$ cat src/rtl/sap_pkg.sv
// Shared constants for the SAP-1 controller-sequencer: opcodes, default sizing
// and the bit layout of the internal control word.
package sap_pkg;

    localparam int T_STATES_DEF = 6;
    localparam int OPCODE_W_DEF = 4;

    localparam logic [3:0] OP_LDA = 4'b0000;
    localparam logic [3:0] OP_ADD = 4'b0001;
    localparam logic [3:0] OP_SUB = 4'b0010;
    localparam logic [3:0] OP_OUT = 4'b1110;
    localparam logic [3:0] OP_HLT = 4'b1111;

    // Control word bits are stored active-high; the top inverts the *_n strobes.
    localparam int CW_PC_INC  = 0;
    localparam int CW_PC_OE   = 1;
    localparam int CW_MAR_LD  = 2;
    localparam int CW_RAM_OE  = 3;
    localparam int CW_IR_LD   = 4;
    localparam int CW_IR_OE   = 5;
    localparam int CW_A_LD    = 6;
    localparam int CW_A_OE    = 7;
    localparam int CW_ALU_SUB = 8;
    localparam int CW_ALU_OE  = 9;
    localparam int CW_B_LD    = 10;
    localparam int CW_OUT_LD  = 11;
    localparam int CW_W       = 12;

    typedef logic [CW_W-1:0] cw_t;

    function automatic cw_t cw_bit(input int idx);
        cw_bit = {{(CW_W-1){1'b0}}, 1'b1} << idx;
    endfunction

endpackage

$ cat src/rtl/sap_ring_counter.sv
// One-hot T-state ring counter; rotates only on qualified cycles.
module sap_ring_counter
    import sap_pkg::*;
#(
    parameter int N = T_STATES_DEF
) (
    input  logic         clk,
    input  logic         clr,
    input  logic         adv,
    output logic [N-1:0] t_state
);

    // Rotate T1 -> TN -> T1 on adv, restart at T1 on clr low.
    always_ff @(posedge clk) begin
        if (!clr) begin
            t_state <= {{(N-1){1'b0}}, 1'b1};
        end else if (adv) begin
            t_state <= {t_state[N-2:0], t_state[N-1]};
        end else begin
            t_state <= t_state;
        end
    end

endmodule

$ cat src/rtl/sap_control_sequencer.sv
// SAP-1 controller-sequencer: T-state ring, opcode decode, single-step and
// sticky halt. Strobes are gated by the advance qualifier so stalls assert nothing.
module sap_control_sequencer
    import sap_pkg::*;
#(
    parameter int T_STATES = T_STATES_DEF,
    parameter int OPCODE_W = OPCODE_W_DEF
) (
    input  logic                clk,
    input  logic                clr,
    input  logic                run,
    input  logic                step,
    input  logic [OPCODE_W-1:0] opcode,
    output logic [T_STATES-1:0] t_state,
    output logic                halted,
    output logic                pc_inc,
    output logic                pc_oe,
    output logic                mar_ld_n,
    output logic                ram_oe_n,
    output logic                ir_ld_n,
    output logic                ir_oe_n,
    output logic                a_ld_n,
    output logic                a_oe,
    output logic                alu_sub,
    output logic                alu_oe,
    output logic                b_ld_n,
    output logic                out_ld_n
);

    logic [T_STATES-1:0] t_state_s;
    logic                halted_r;
    logic                step_q_r;
    logic                adv_s;
    logic                hlt_now_s;
    cw_t                 cw_s;

    assign adv_s = clr & ~halted_r & (run | (step & ~step_q_r));

    sap_ring_counter #(.N(T_STATES)) u_ring (
        .clk     (clk),
        .clr     (clr),
        .adv     (adv_s),
        .t_state (t_state_s)
    );

    // Opcode is masked by T4 first so an undriven IR during fetch cannot leak.
    assign hlt_now_s = t_state_s[3] & (opcode == OPCODE_W'(OP_HLT));

    // Step edge-detect register and sticky halt flag.
    always_ff @(posedge clk) begin
        if (!clr) begin
            step_q_r <= 1'b0;
            halted_r <= 1'b0;
        end else begin
            step_q_r <= step;
            if (adv_s && hlt_now_s) begin
                halted_r <= 1'b1;
            end else begin
                halted_r <= halted_r;
            end
        end
    end

    // Control word decode from T-state and opcode, only on advancing cycles.
    always_comb begin
        cw_s = {CW_W{1'b0}};
        if (adv_s) begin
            if (t_state_s[0]) begin
                cw_s = cw_bit(CW_PC_OE) | cw_bit(CW_MAR_LD);
            end else if (t_state_s[1]) begin
                cw_s = cw_bit(CW_PC_INC);
            end else if (t_state_s[2]) begin
                cw_s = cw_bit(CW_RAM_OE) | cw_bit(CW_IR_LD);
            end else if (t_state_s[3]) begin
                case (opcode)
                    OPCODE_W'(OP_LDA),
                    OPCODE_W'(OP_ADD),
                    OPCODE_W'(OP_SUB): cw_s = cw_bit(CW_IR_OE) | cw_bit(CW_MAR_LD);
                    OPCODE_W'(OP_OUT): cw_s = cw_bit(CW_A_OE) | cw_bit(CW_OUT_LD);
                    default:           cw_s = {CW_W{1'b0}};
                endcase
            end else if (t_state_s[4]) begin
                case (opcode)
                    OPCODE_W'(OP_LDA): cw_s = cw_bit(CW_RAM_OE) | cw_bit(CW_A_LD);
                    OPCODE_W'(OP_ADD),
                    OPCODE_W'(OP_SUB): cw_s = cw_bit(CW_RAM_OE) | cw_bit(CW_B_LD);
                    default:           cw_s = {CW_W{1'b0}};
                endcase
            end else if (t_state_s[5]) begin
                case (opcode)
                    OPCODE_W'(OP_ADD): cw_s = cw_bit(CW_ALU_OE) | cw_bit(CW_A_LD);
                    OPCODE_W'(OP_SUB): cw_s = cw_bit(CW_ALU_SUB) | cw_bit(CW_ALU_OE)
                                            | cw_bit(CW_A_LD);
                    default:           cw_s = {CW_W{1'b0}};
                endcase
            end else begin
                cw_s = {CW_W{1'b0}};
            end
        end else begin
            cw_s = {CW_W{1'b0}};
        end
    end

    assign t_state  = t_state_s;
    assign halted   = halted_r;
    assign pc_inc   =  cw_s[CW_PC_INC];
    assign pc_oe    =  cw_s[CW_PC_OE];
    assign mar_ld_n = ~cw_s[CW_MAR_LD];
    assign ram_oe_n = ~cw_s[CW_RAM_OE];
    assign ir_ld_n  = ~cw_s[CW_IR_LD];
    assign ir_oe_n  = ~cw_s[CW_IR_OE];
    assign a_ld_n   = ~cw_s[CW_A_LD];
    assign a_oe     =  cw_s[CW_A_OE];
    assign alu_sub  =  cw_s[CW_ALU_SUB];
    assign alu_oe   =  cw_s[CW_ALU_OE];
    assign b_ld_n   = ~cw_s[CW_B_LD];
    assign out_ld_n = ~cw_s[CW_OUT_LD];

endmodule

$ cat config.mk
export PLATFORM = asap7
export DESIGN_NAME = sap_control_sequencer
export DESIGN_NICKNAME = d
export VERILOG_FILES = /design/src/rtl/sap_pkg.sv /design/src/rtl/sap_ring_counter.sv /design/src/rtl/sap_control_sequencer.sv
export SDC_FILE = /design/constraint.sdc
export NUM_CORES = 1
export LEC_CHECK = 0
export ABC_AREA = 0
export ABC_CLOCK_PERIOD_IN_PS = 400
export BUFFER_PORTS_ARGS = -buffer_cell BUFx2_ASAP7_75t_R
export CORE_MARGIN = 1
export CORE_UTILIZATION = 51
export CORNER = TC
export CTS_BUF_LIST = BUFx16f_ASAP7_75t_R
export DETAILED_ROUTE_END_ITERATION = 10
export PLACE_DENSITY = 0.84
export SLEW_MARGIN = 0
export SYNTH_ARGS = -nofsm -noshare
export SYNTH_HDL_FRONTEND = slang
export SYNTH_SLANG_ARGS = --single-unit
$ cat constraint.sdc
# times in ps, capacitances in fF
create_clock -name clk -period 400 [get_ports clk]
set_input_delay 60 -clock clk [delete_from_list [all_inputs] [get_ports clk]]
set_output_delay 60 -clock clk [all_outputs]
set_load 1 [all_outputs]
==> impl_metrics.env, run 1 <==
export IMPL_wl_m2_um=65
export IMPL_antenna_diode_count=0
export IMPL_grt_pass1_vias=669
export IMPL_cts_setup_buffers=0
export IMPL_post_cts_resized=0
export IMPL_area_growth_pct=40.0
export IMPL_ys_types=25
export IMPL_yosys_top_cells_area="DFFHQNx1 (28%), AO21x1 (8.5%), OA211x2 (8.5%), AND3x1 (6.4%), NAND2x1 (5.3%)"
export IMPL_drtPass1Iterations=2
export IMPL_grt_pass1_wl_um=279
export IMPL_ys_flop_type="DFFHQNx1"
export IMPL_ys_seq_area_share_pct=28.5
export IMPL_critPathLaunchType="register"
export IMPL_clock_sinks=8
export IMPL_holdBufCountCts=0
export IMPL_critPathArrivalTime_ps=255
export IMPL_clock_skew_ps=0.765
export IMPL_syn_avg_cell_area_um2=0.119
export IMPL_numCtsBuffers=3
export IMPL_finalWeightedCongestion=0.524
export IMPL_drc=0
export IMPL_drv_cap=0
export IMPL_fin_crit_sh_pct=78.7
export IMPL_grt_max_degree=12
export IMPL_slew_viol_final=0
export IMPL_htree_levels=1
export IMPL_crit_fanout=9
export IMPL_p_leak_nw=10.8
export IMPL_syn_area_um2=8.19
export IMPL_clock_fmax_mhz=3180
export IMPL_ioPinCount=27
export IMPL_synth_common_cells="AO21x1 (8), DFFHQNx1 (8), INVx1 (7), AND3x1 (6), OA211x2 (6)"
export IMPL_dr_wl_m4_um=21
export IMPL_relSlewSlack_pct=75.6
export IMPL_cts_root_buf="BUFx16f"
export IMPL_dp_hpwl_um=136
export IMPL_die_h_um=6.01
export IMPL_cts_buffer_depth=2
export IMPL_drive_gt1_share_pct=53.2
export IMPL_wire_per_inst_um=1.43
export IMPL_final_hold_viol_count=0
export IMPL_fin_tns_setup_ps=0
export IMPL_crit_path_end_kind="output pin"
export IMPL_synth_top_area_share_pct=28.5
export IMPL_num_vias=721
export IMPL_holdCritStartpoint="step"
export IMPL_post_synth_top_area_cell="DFFHQNx1"
export IMPL_core_um2=14.9
export IMPL_crit_start="halted"
export IMPL_setup_viol=0
export IMPL_p_per_area_nw_per_um2=9510
export IMPL_outcome="complete, no violations"
export IMPL_clkTransAtPathRegs_ps=7
export IMPL_numPortBuffers=26
export IMPL_syn_instance_count=69
export IMPL_fin_cells=122
export IMPL_crit_type="register to output pin"
export IMPL_synthesis_nets=77
export IMPL_dp_cells=119
export IMPL_fp_row_count=14
export IMPL_hold_path_class="primary input to register"
export IMPL_yosysWarnings=1
export IMPL_ant_nets=0
export IMPL_async_flop_share_pct=0
export IMPL_synth_seq_cells=8
export IMPL_tightestPinTransition_ps=78.1
export IMPL_ir_worst_vdd_uv=2710
export IMPL_rsz0062_at_grt="false"
export IMPL_m3_length_um=82
export IMPL_die_w_um=6.01
export IMPL_fp_dieArea_um2=36.1
export IMPL_via_per_inst=5.91
export IMPL_track_usage_pct=6.26
export IMPL_cts_tree="built"
export IMPL_nets=104
export IMPL_finalCriticalPeriod_ps=315
export IMPL_grt_overflow_total=0
export IMPL_r2r_start="step_q_r"
export IMPL_drtIter0Drc=17
export IMPL_start_util_pct=55.0
export IMPL_clk_latency_ps=34
export IMPL_cp_required_ps=340
export IMPL_finalWirelength_um=175
==> metal layers <==
metal | up-vias | global-route usage, % | share of wire, %
M1 | 292 | - | -
M2 | 360 | 12.4 | 37
M3 | 56 | 12.0 | 47
M4 | 13 | 3.26 | 12
M5 | 0 | 3.10 | 3.4
M6 | 0 | 0 | 0
M7 | - | 0 | 0
==> where the power goes <==
group / internal, mW / leakage, nW / switching (mW) / total (mW)
logic: 0.00857 / 7.43 / 0.00851 / 0.0171
registers: 0.0260 / 1.81 / 0.00207 / 0.0281
clock network: 0.0516 / 1.53 / 0.0123 / 0.0639
total: 0.0862 / 10.8 / 0.0229 / 0.109
==> through the flow <==
| step | instance area, um2 | total power [mW] | hold WS, ps | setup WS [ps] | utilization [%] |
|---|---|---|---|---|---|
| after floorplan | 8.19 | 0.0410 | 66.0 | 149 | - |
| after global placement | 10.5 | 0.0453 | 76.2 | 109 | 70.5 |
| after detailed placement | 10.5 | 0.0454 | 75.8 | 106 | 70.5 |
| after CTS | 11.5 | 0.109 | 48.0 | 85.2 | 77.0 |
| after global routing | 11.5 | 0.111 | 47.8 | 79.0 | 77.0 |
| final | 11.5 | 0.109 | 48.0 | 85.1 | 77.0 |
==> cells by family after synthesis <==
logic type                Yosys count  synth area share, %
and+or+nand+nor                    29                 37.7
AOI/OAI and AO/OA                  17                 20.8
buffers and inverters              14                 11.0
DFF                                 8                 28.5
xor gates and xnor gates            1                 1.96
==> critical path, stage by stage (launching register included) <==
cell	delay [ps]
DFFHQNx1	77
AND3x4	42
NAND2x2	15
OR4x2	48
OA21x2	19
BUFx2	19
==> path summary, 6_finish.rpt <==
check	cells after the start	slack, ps	to
min reg2reg	2	77	u_ring.t_state[0]
max	5	85	mar_ld_n
max reg2reg	4	198	halted
min	2	48	step_q_r
==> placed cells by master, fill, tap and decap left out, types with 2 or more instances in the layout <==
cell type,instances
NAND2x1,5
AND3x1,6
INVx1,7
OR3x1,4
BUFx2,26
AND2x2,3
DFFHQNx1,8
AND4x1,2
OA211x2,6
INVx3,2
AO21x1,8
BUFx16f,3
OA21x2,3
==> layout make-up <==
class / instances / area [um2]
multi-input combinational: 47 / 4.96
inverter: 10 / 0.510
sequential: 8 / 2.33
clock buffer: 3 / 0.962
fill: 77 / 3.43
timing repair buffer: 26 / 1.90
tap: 28 / 0.816
==> sequential cells by signal (all words and copies together) (netlist names) <==
| signal | cells |
|---|---|
| u_ring.t_state | 6 |
| halted | 1 |
| step_q_r | 1 |
No activity file was read; power rests on OpenSTA's default activity.
==> run 2: changes to the inputs <==
--- a/config.mk
+++ b/config.mk
@@ -6,14 +6,14 @@
 export NUM_CORES = 1
 export LEC_CHECK = 0
 export ABC_AREA = 0
-export ABC_CLOCK_PERIOD_IN_PS = 400
+export ABC_CLOCK_PERIOD_IN_PS = 305
 export BUFFER_PORTS_ARGS = -buffer_cell BUFx2_ASAP7_75t_R
 export CORE_MARGIN = 1
-export CORE_UTILIZATION = 51
+export CORE_UTILIZATION = 47
 export CORNER = TC
 export CTS_BUF_LIST = BUFx16f_ASAP7_75t_R
 export DETAILED_ROUTE_END_ITERATION = 10
-export PLACE_DENSITY = 0.84
+export PLACE_DENSITY = 0.78
 export SLEW_MARGIN = 0
 export SYNTH_ARGS = -nofsm -noshare
 export SYNTH_HDL_FRONTEND = slang
==> constraint.sdc (replaced) <==
# times in ps, capacitances in fF
create_clock -name clk -period 305 [get_ports clk]
set_input_delay 45.75 -clock clk [delete_from_list [all_inputs] [get_ports clk]]
set_output_delay 45.75 -clock clk [all_outputs]
set_load 1 [all_outputs]
==> run 2 against run 1 <==
Combinational power increased by 32%. Sequential share of layout area decreased by 0.26 points. Sequential power increased by 31%. Setup slack got worse by 74 ps. Wire length increased by 4.6%. Clock-buffer cell count unchanged. Hold slack got worse by 14 ps. Final cell count increased by 2.5%. Total power increased by 31%. Via count decreased by 1.1%. Critical path depth unchanged. First-iteration DRC count decreased by 29%. Largest power group unchanged. Highest routed layer unchanged.
==> impl_metrics.env, run 2 (synthesis results as in run 1) <==
export IMPL_fin_crit_sh_pct=96.4
export IMPL_pwr_share_comb_pct=15.8
export IMPL_holdBufCountCts=0
export IMPL_grt_pass1_vias=716
export IMPL_crit_start="u_ring.t_state[3]"
export IMPL_multi_input_area_um2=4.96
export IMPL_internal_power_mw=0.113
export IMPL_ant_nets=0
export IMPL_dp_hpwl_um=144
export IMPL_nets=105
export IMPL_tightestPinTransition_ps=78.1
export IMPL_drc=0
export IMPL_r2r_slack_ps=102
export IMPL_drv_cap=0
export IMPL_top_signal_layer_used="M5"
export IMPL_slew_viol_final=0
export IMPL_power_frac_clock_pct=58.5
export IMPL_fillers=98
export IMPL_clock_skew_ps=0.806
export IMPL_final_common_cell="BUFx2"
export IMPL_fin_area_um2=11.6
export IMPL_crit_path_end="a_ld_n"
export IMPL_area_growth_pct=41.8
export IMPL_ir_worst_vdd_uv=3280
export IMPL_p_seq_share_pct=25.7
export IMPL_grt_max_degree=12
export IMPL_track_usage_pct=6.56
export IMPL_largest_reg_flops=6
export IMPL_cts_buffer_depth=2
export IMPL_via_per_inst=5.70
export IMPL_setup_viol=0
export IMPL_rsz0062_at_grt="false"
export IMPL_drive_gt1_share_pct=53.7
export IMPL_setup_ws_ps=10.8
export IMPL_hold_path_class="primary input to register"
export IMPL_grt_pass1_wl_um=295
export IMPL_critPathLaunchType="register"
export IMPL_r2r_cells=4
export IMPL_r2r_start="step_q_r"
export IMPL_fin_tns_setup_ps=0
export IMPL_num_vias=713
export IMPL_post_cts_resized=0
export IMPL_cp_required_ps=259
export IMPL_htree_levels=1
export IMPL_finalWirelength_um=183
export IMPL_fin_cells=125
export IMPL_final_cell_mix="BUFx2 (26), AO21x1 (8), DFFHQNx1 (8)"
export IMPL_p_leak_nw=11.0
export IMPL_wl_m2_um=64
export IMPL_p_per_area_nw_per_um2=12300
export IMPL_m3_length_um=79
export IMPL_relSlewSlack_pct=75.6
export IMPL_fp_dieArea_um2=38.1
export IMPL_post_dp_cell_area_um2=10.7
export IMPL_critPathArrivalTime_ps=248
export IMPL_die_h_um=6.18
export IMPL_p_sw_mw=0.0300
export IMPL_ff_latch_area_um2=2.33
export IMPL_clock_sinks=8
export IMPL_cts_tree="built"
export IMPL_clock_fmax_mhz=3400
export IMPL_drtPass1Iterations=2
export IMPL_drtIter0Drc=12
export IMPL_ioPinCount=27
export IMPL_largest_register="u_ring.t_state"
export IMPL_numPortBuffers=26
export IMPL_grt_overflow_total=0
export IMPL_crit_type="register to output pin"
export IMPL_rr_endpoint="halted"
export IMPL_clk_latency_ps=34
export IMPL_outcome="complete, no violations"
export IMPL_cts_setup_buffers=0
export IMPL_start_util_pct=49.3
export IMPL_place_ws_ps=38.6
export IMPL_antenna_diode_count=0
export IMPL_die_w_um=6.18
export IMPL_clkTransAtPathRegs_ps=7
export IMPL_final_hold_viol_count=0
export IMPL_dr_wl_m4_um=30
export IMPL_worst_hold_path_num_cells=2
export IMPL_swShare_pct=21.0
export IMPL_crit_path_end_kind="output pin"
export IMPL_numCtsBuffers=3
export IMPL_total_power_mw=0.143
export IMPL_fp_row_count=15
export IMPL_wire_per_inst_um=1.46
export IMPL_finalWeightedCongestion=0.549
export IMPL_crit_fanout=7
export IMPL_finalCriticalPeriod_ps=294
export IMPL_core_um2=16.6
export IMPL_cts_root_buf="BUFx16f"
export IMPL_dp_cells=122
==> run 2: cell count changes in the layout (fill, tap and decap cells not counted), sizes merged <==
cell,before,now
BUF,29,30
==> run 2: stage by stage <==
stage | hold slack [ps] | util, %
after detailed placement | 69.9 | 64.1
after CTS | 33.7 | 69.9
final | 33.7 | 69.9
after global routing | 33.5 | 69.9
after global placement | 69.8 | 64.1
after floorplan | 51.8 | -
==> run 2: routing by layer <==
| layer | vias to the layer above | track usage, % |
|---|---|---|
| M7 | - | 0 |
| M2 | 343 | 12.8 |
| M4 | 12 | 4.22 |
| M6 | 0 | 0 |
| M5 | 0 | 3.24 |
| M1 | 294 | - |
| M3 | 64 | 12.2 |
==> run 2: cell type report <==
cell class	count	share of cell area, %
Sequential cell	8	20.1
Multi-Input combinational cell	47	42.7
Inverter	10	4.39
Clock buffer	3	8.28
Timing Repair Buffer	27	17.1
Tap cell	30	7.53
==> run 2: worst min-delay path by stage <==
stage          start        to
4_1_cts         step  step_q_r
5_1_grt         step  step_q_r
6_report        step  step_q_r
2_1_floorplan   step  step_q_r
3_3_place_gp    step  step_q_r
3_5_place_dp    step  step_q_r
==> run 2: power by group through the flow <==
stage          combinational [mW]  clock [mW]  sequential [mW]
6_report                   0.0226      0.0838           0.0368
5_1_grt                    0.0236      0.0853           0.0370
4_1_cts                    0.0226      0.0840           0.0369
3_5_place_dp               0.0224           0           0.0373
3_3_place_gp               0.0223           0           0.0373
2_1_floorplan              0.0168           0           0.0370
==> run 2: critical path, cell delays in order (launching register included) <==
cell and delay [ps]:
DFFHQNx1 62, INVx3 18, OR3x1 33, OA211x2 33
OR5x1 46, BUFx2 21
==> run 3: changes to the inputs <==
--- a/config.mk
+++ b/config.mk
@@ -6,7 +6,7 @@
 export NUM_CORES = 1
 export LEC_CHECK = 0
 export ABC_AREA = 0
-export ABC_CLOCK_PERIOD_IN_PS = 305
+export ABC_CLOCK_PERIOD_IN_PS = 330
 export BUFFER_PORTS_ARGS = -buffer_cell BUFx2_ASAP7_75t_R
 export CORE_MARGIN = 1
 export CORE_UTILIZATION = 47
==> constraint.sdc (replaced) <==
# times in ps, capacitances in fF
create_clock -name clk -period 330 [get_ports clk]
set_input_delay 49.5 -clock clk [delete_from_list [all_inputs] [get_ports clk]]
set_output_delay 49.5 -clock clk [all_outputs]
set_load 1 [all_outputs]
==> run 3 against run 2 <==
Clock power is 7.8% lower. Wire length is 7.7% lower. Critical path depth stayed put. Clock skew is 0.12 ps higher. Register-to-register slack better by 28 ps. Die area stayed put. Core utilization is 0.53 points lower. Cell area is 0.75% lower. Final cell count is 0.80% lower. Largest cell class unchanged. Highest routed layer unchanged.
==> impl_metrics.env, run 3 (synthesis results as in run 1) <==
export IMPL_crit_start="halted"
export IMPL_num_vias=732
export IMPL_p_leak_nw=10.8
export IMPL_finalWirelength_um=169
export IMPL_rr_endpoint="halted"
export IMPL_clock_sinks=8
export IMPL_die_w_um=6.18
export IMPL_critPathArrivalTime_ps=256
export IMPL_start_util_pct=49.3
export IMPL_hold_path_class="primary input to register"
export IMPL_clock_skew_ps=0.927
export IMPL_fin_area_um2=11.5
export IMPL_internal_power_mw=0.105
export IMPL_finalCriticalPeriod_ps=305
export IMPL_largest_reg_flops=6
export IMPL_grt_pass1_wl_um=281
export IMPL_tightestPinTransition_ps=77.4
export IMPL_slew_viol_final=0
export IMPL_nets=104
export IMPL_cp_required_ps=281
export IMPL_ant_nets=0
export IMPL_p_per_area_nw_per_um2=11400
export IMPL_core_um2=16.6
export IMPL_largest_register="u_ring.t_state"
export IMPL_r2r_cells=4
export IMPL_crit_path_end="mar_ld_n"
export IMPL_numPortBuffers=26
export IMPL_drive_gt1_share_pct=53.2
export IMPL_setup_viol=0
export IMPL_final_cell_mix="BUFx2 (26), AO21x1 (8), DFFHQNx1 (8)"
export IMPL_dp_cells=121
export IMPL_rsz0062_at_grt="false"
export IMPL_grt_pass1_vias=688
export IMPL_grt_overflow_total=0
export IMPL_post_cts_resized=0
export IMPL_worst_hold_path_num_cells=2
export IMPL_cts_tree="built"
export IMPL_crit_fanout=9
export IMPL_ioPinCount=27
export IMPL_final_hold_viol_count=0
export IMPL_clkTransAtPathRegs_ps=7
export IMPL_setup_ws_ps=24.9
export IMPL_drtIter0Drc=20
export IMPL_pwr_share_comb_pct=15.6
export IMPL_cts_buffer_depth=2
export IMPL_fin_util_pct=69.4
export IMPL_dp_hpwl_um=139
export IMPL_grt_max_degree=12
export IMPL_die_h_um=6.18
export IMPL_drc=0
export IMPL_fin_crit_sh_pct=92.5
export IMPL_place_ws_ps=57.3
export IMPL_crit_type="register to output pin"
export IMPL_crit_path_end_kind="output pin"
export IMPL_clock_fmax_mhz=3280
export IMPL_drtPass1Iterations=2
export IMPL_wire_per_inst_um=1.36
export IMPL_final_common_cell="BUFx2"
export IMPL_r2r_start="step_q_r"
export IMPL_critPathLaunchType="register"
export IMPL_fp_row_count=15
export IMPL_total_power_mw=0.132
export IMPL_power_frac_clock_pct=58.6
export IMPL_antenna_diode_count=0
export IMPL_cts_setup_buffers=0
export IMPL_p_sw_mw=0.0275
export IMPL_numCtsBuffers=3
export IMPL_fin_tns_setup_ps=0
export IMPL_cts_root_buf="BUFx16f"
export IMPL_p_seq_share_pct=25.8
export IMPL_outcome="complete, no violations"
export IMPL_post_dp_cell_area_um2=10.6
export IMPL_fp_dieArea_um2=38.1
export IMPL_track_usage_pct=6.02
export IMPL_holdBufCountCts=0
export IMPL_fin_cells=124
export IMPL_finalWeightedCongestion=0.534
export IMPL_ir_worst_vdd_uv=2900
export IMPL_area_growth_pct=40.7
export IMPL_relSlewSlack_pct=75.8
export IMPL_swShare_pct=20.8
export IMPL_htree_levels=1
export IMPL_hold_ws_ps=37.4
export IMPL_clk_latency_ps=34
export IMPL_via_per_inst=5.90
export IMPL_drv_cap=0
export IMPL_r2r_slack_ps=130
==> run 3: changes by cell type in the layout (fill, tap and decap cells not counted) <==
cell   previous run  this run
BUFx3             1         0
==> run 3: worst min path at each step <==
| stage | startpoint | endpoint | slack [ps] |
|---|---|---|---|
| 5_1_grt | step | step_q_r | 37 |
| 3_5_place_dp | step | step_q_r | 74 |
| 4_1_cts | step | step_q_r | 37 |
| 6_report | step | step_q_r | 37 |
| 2_1_floorplan | step | step_q_r | 56 |
| 3_3_place_gp | step | step_q_r | 74 |
==> run 3: layout make-up <==
class	count	area (um2)
Fill cell	101	5.09
Tap cell	30	0.875
Timing Repair Buffer	26	1.90
Inverter	10	0.510
Sequential cell	8	2.33
Multi-Input combinational cell	47	4.96
Clock buffer	3	0.962
==> run 3: critical path, stage by stage, from the launching register on <==
cell and delay, ps:
DFFHQNx1 77, AND3x4 42, NAND2x2 15, OR4x2 48
OA21x2 19, BUFx2 19
==> run 3: per-layer routing <==
layer	global-route usage, %	wire [um]	vias up
M7	0	0	-
M6	0	0	0
M5	3.00	10	0
M4	4.57	28	11
M3	10.5	69	55
M2	11.9	61	374
M1	-	-	292
==> run 3: power by group through the flow <==
stage	Clock [mW]	Sequential [mW]	Combinational [mW]
global placement	0	0.0345	0.0205
finish	0.0773	0.0341	0.0206
global route	0.0794	0.0343	0.0216
floorplan	0	0.0342	0.0155
CTS	0.0777	0.0341	0.0207
detailed placement	0	0.0345	0.0206
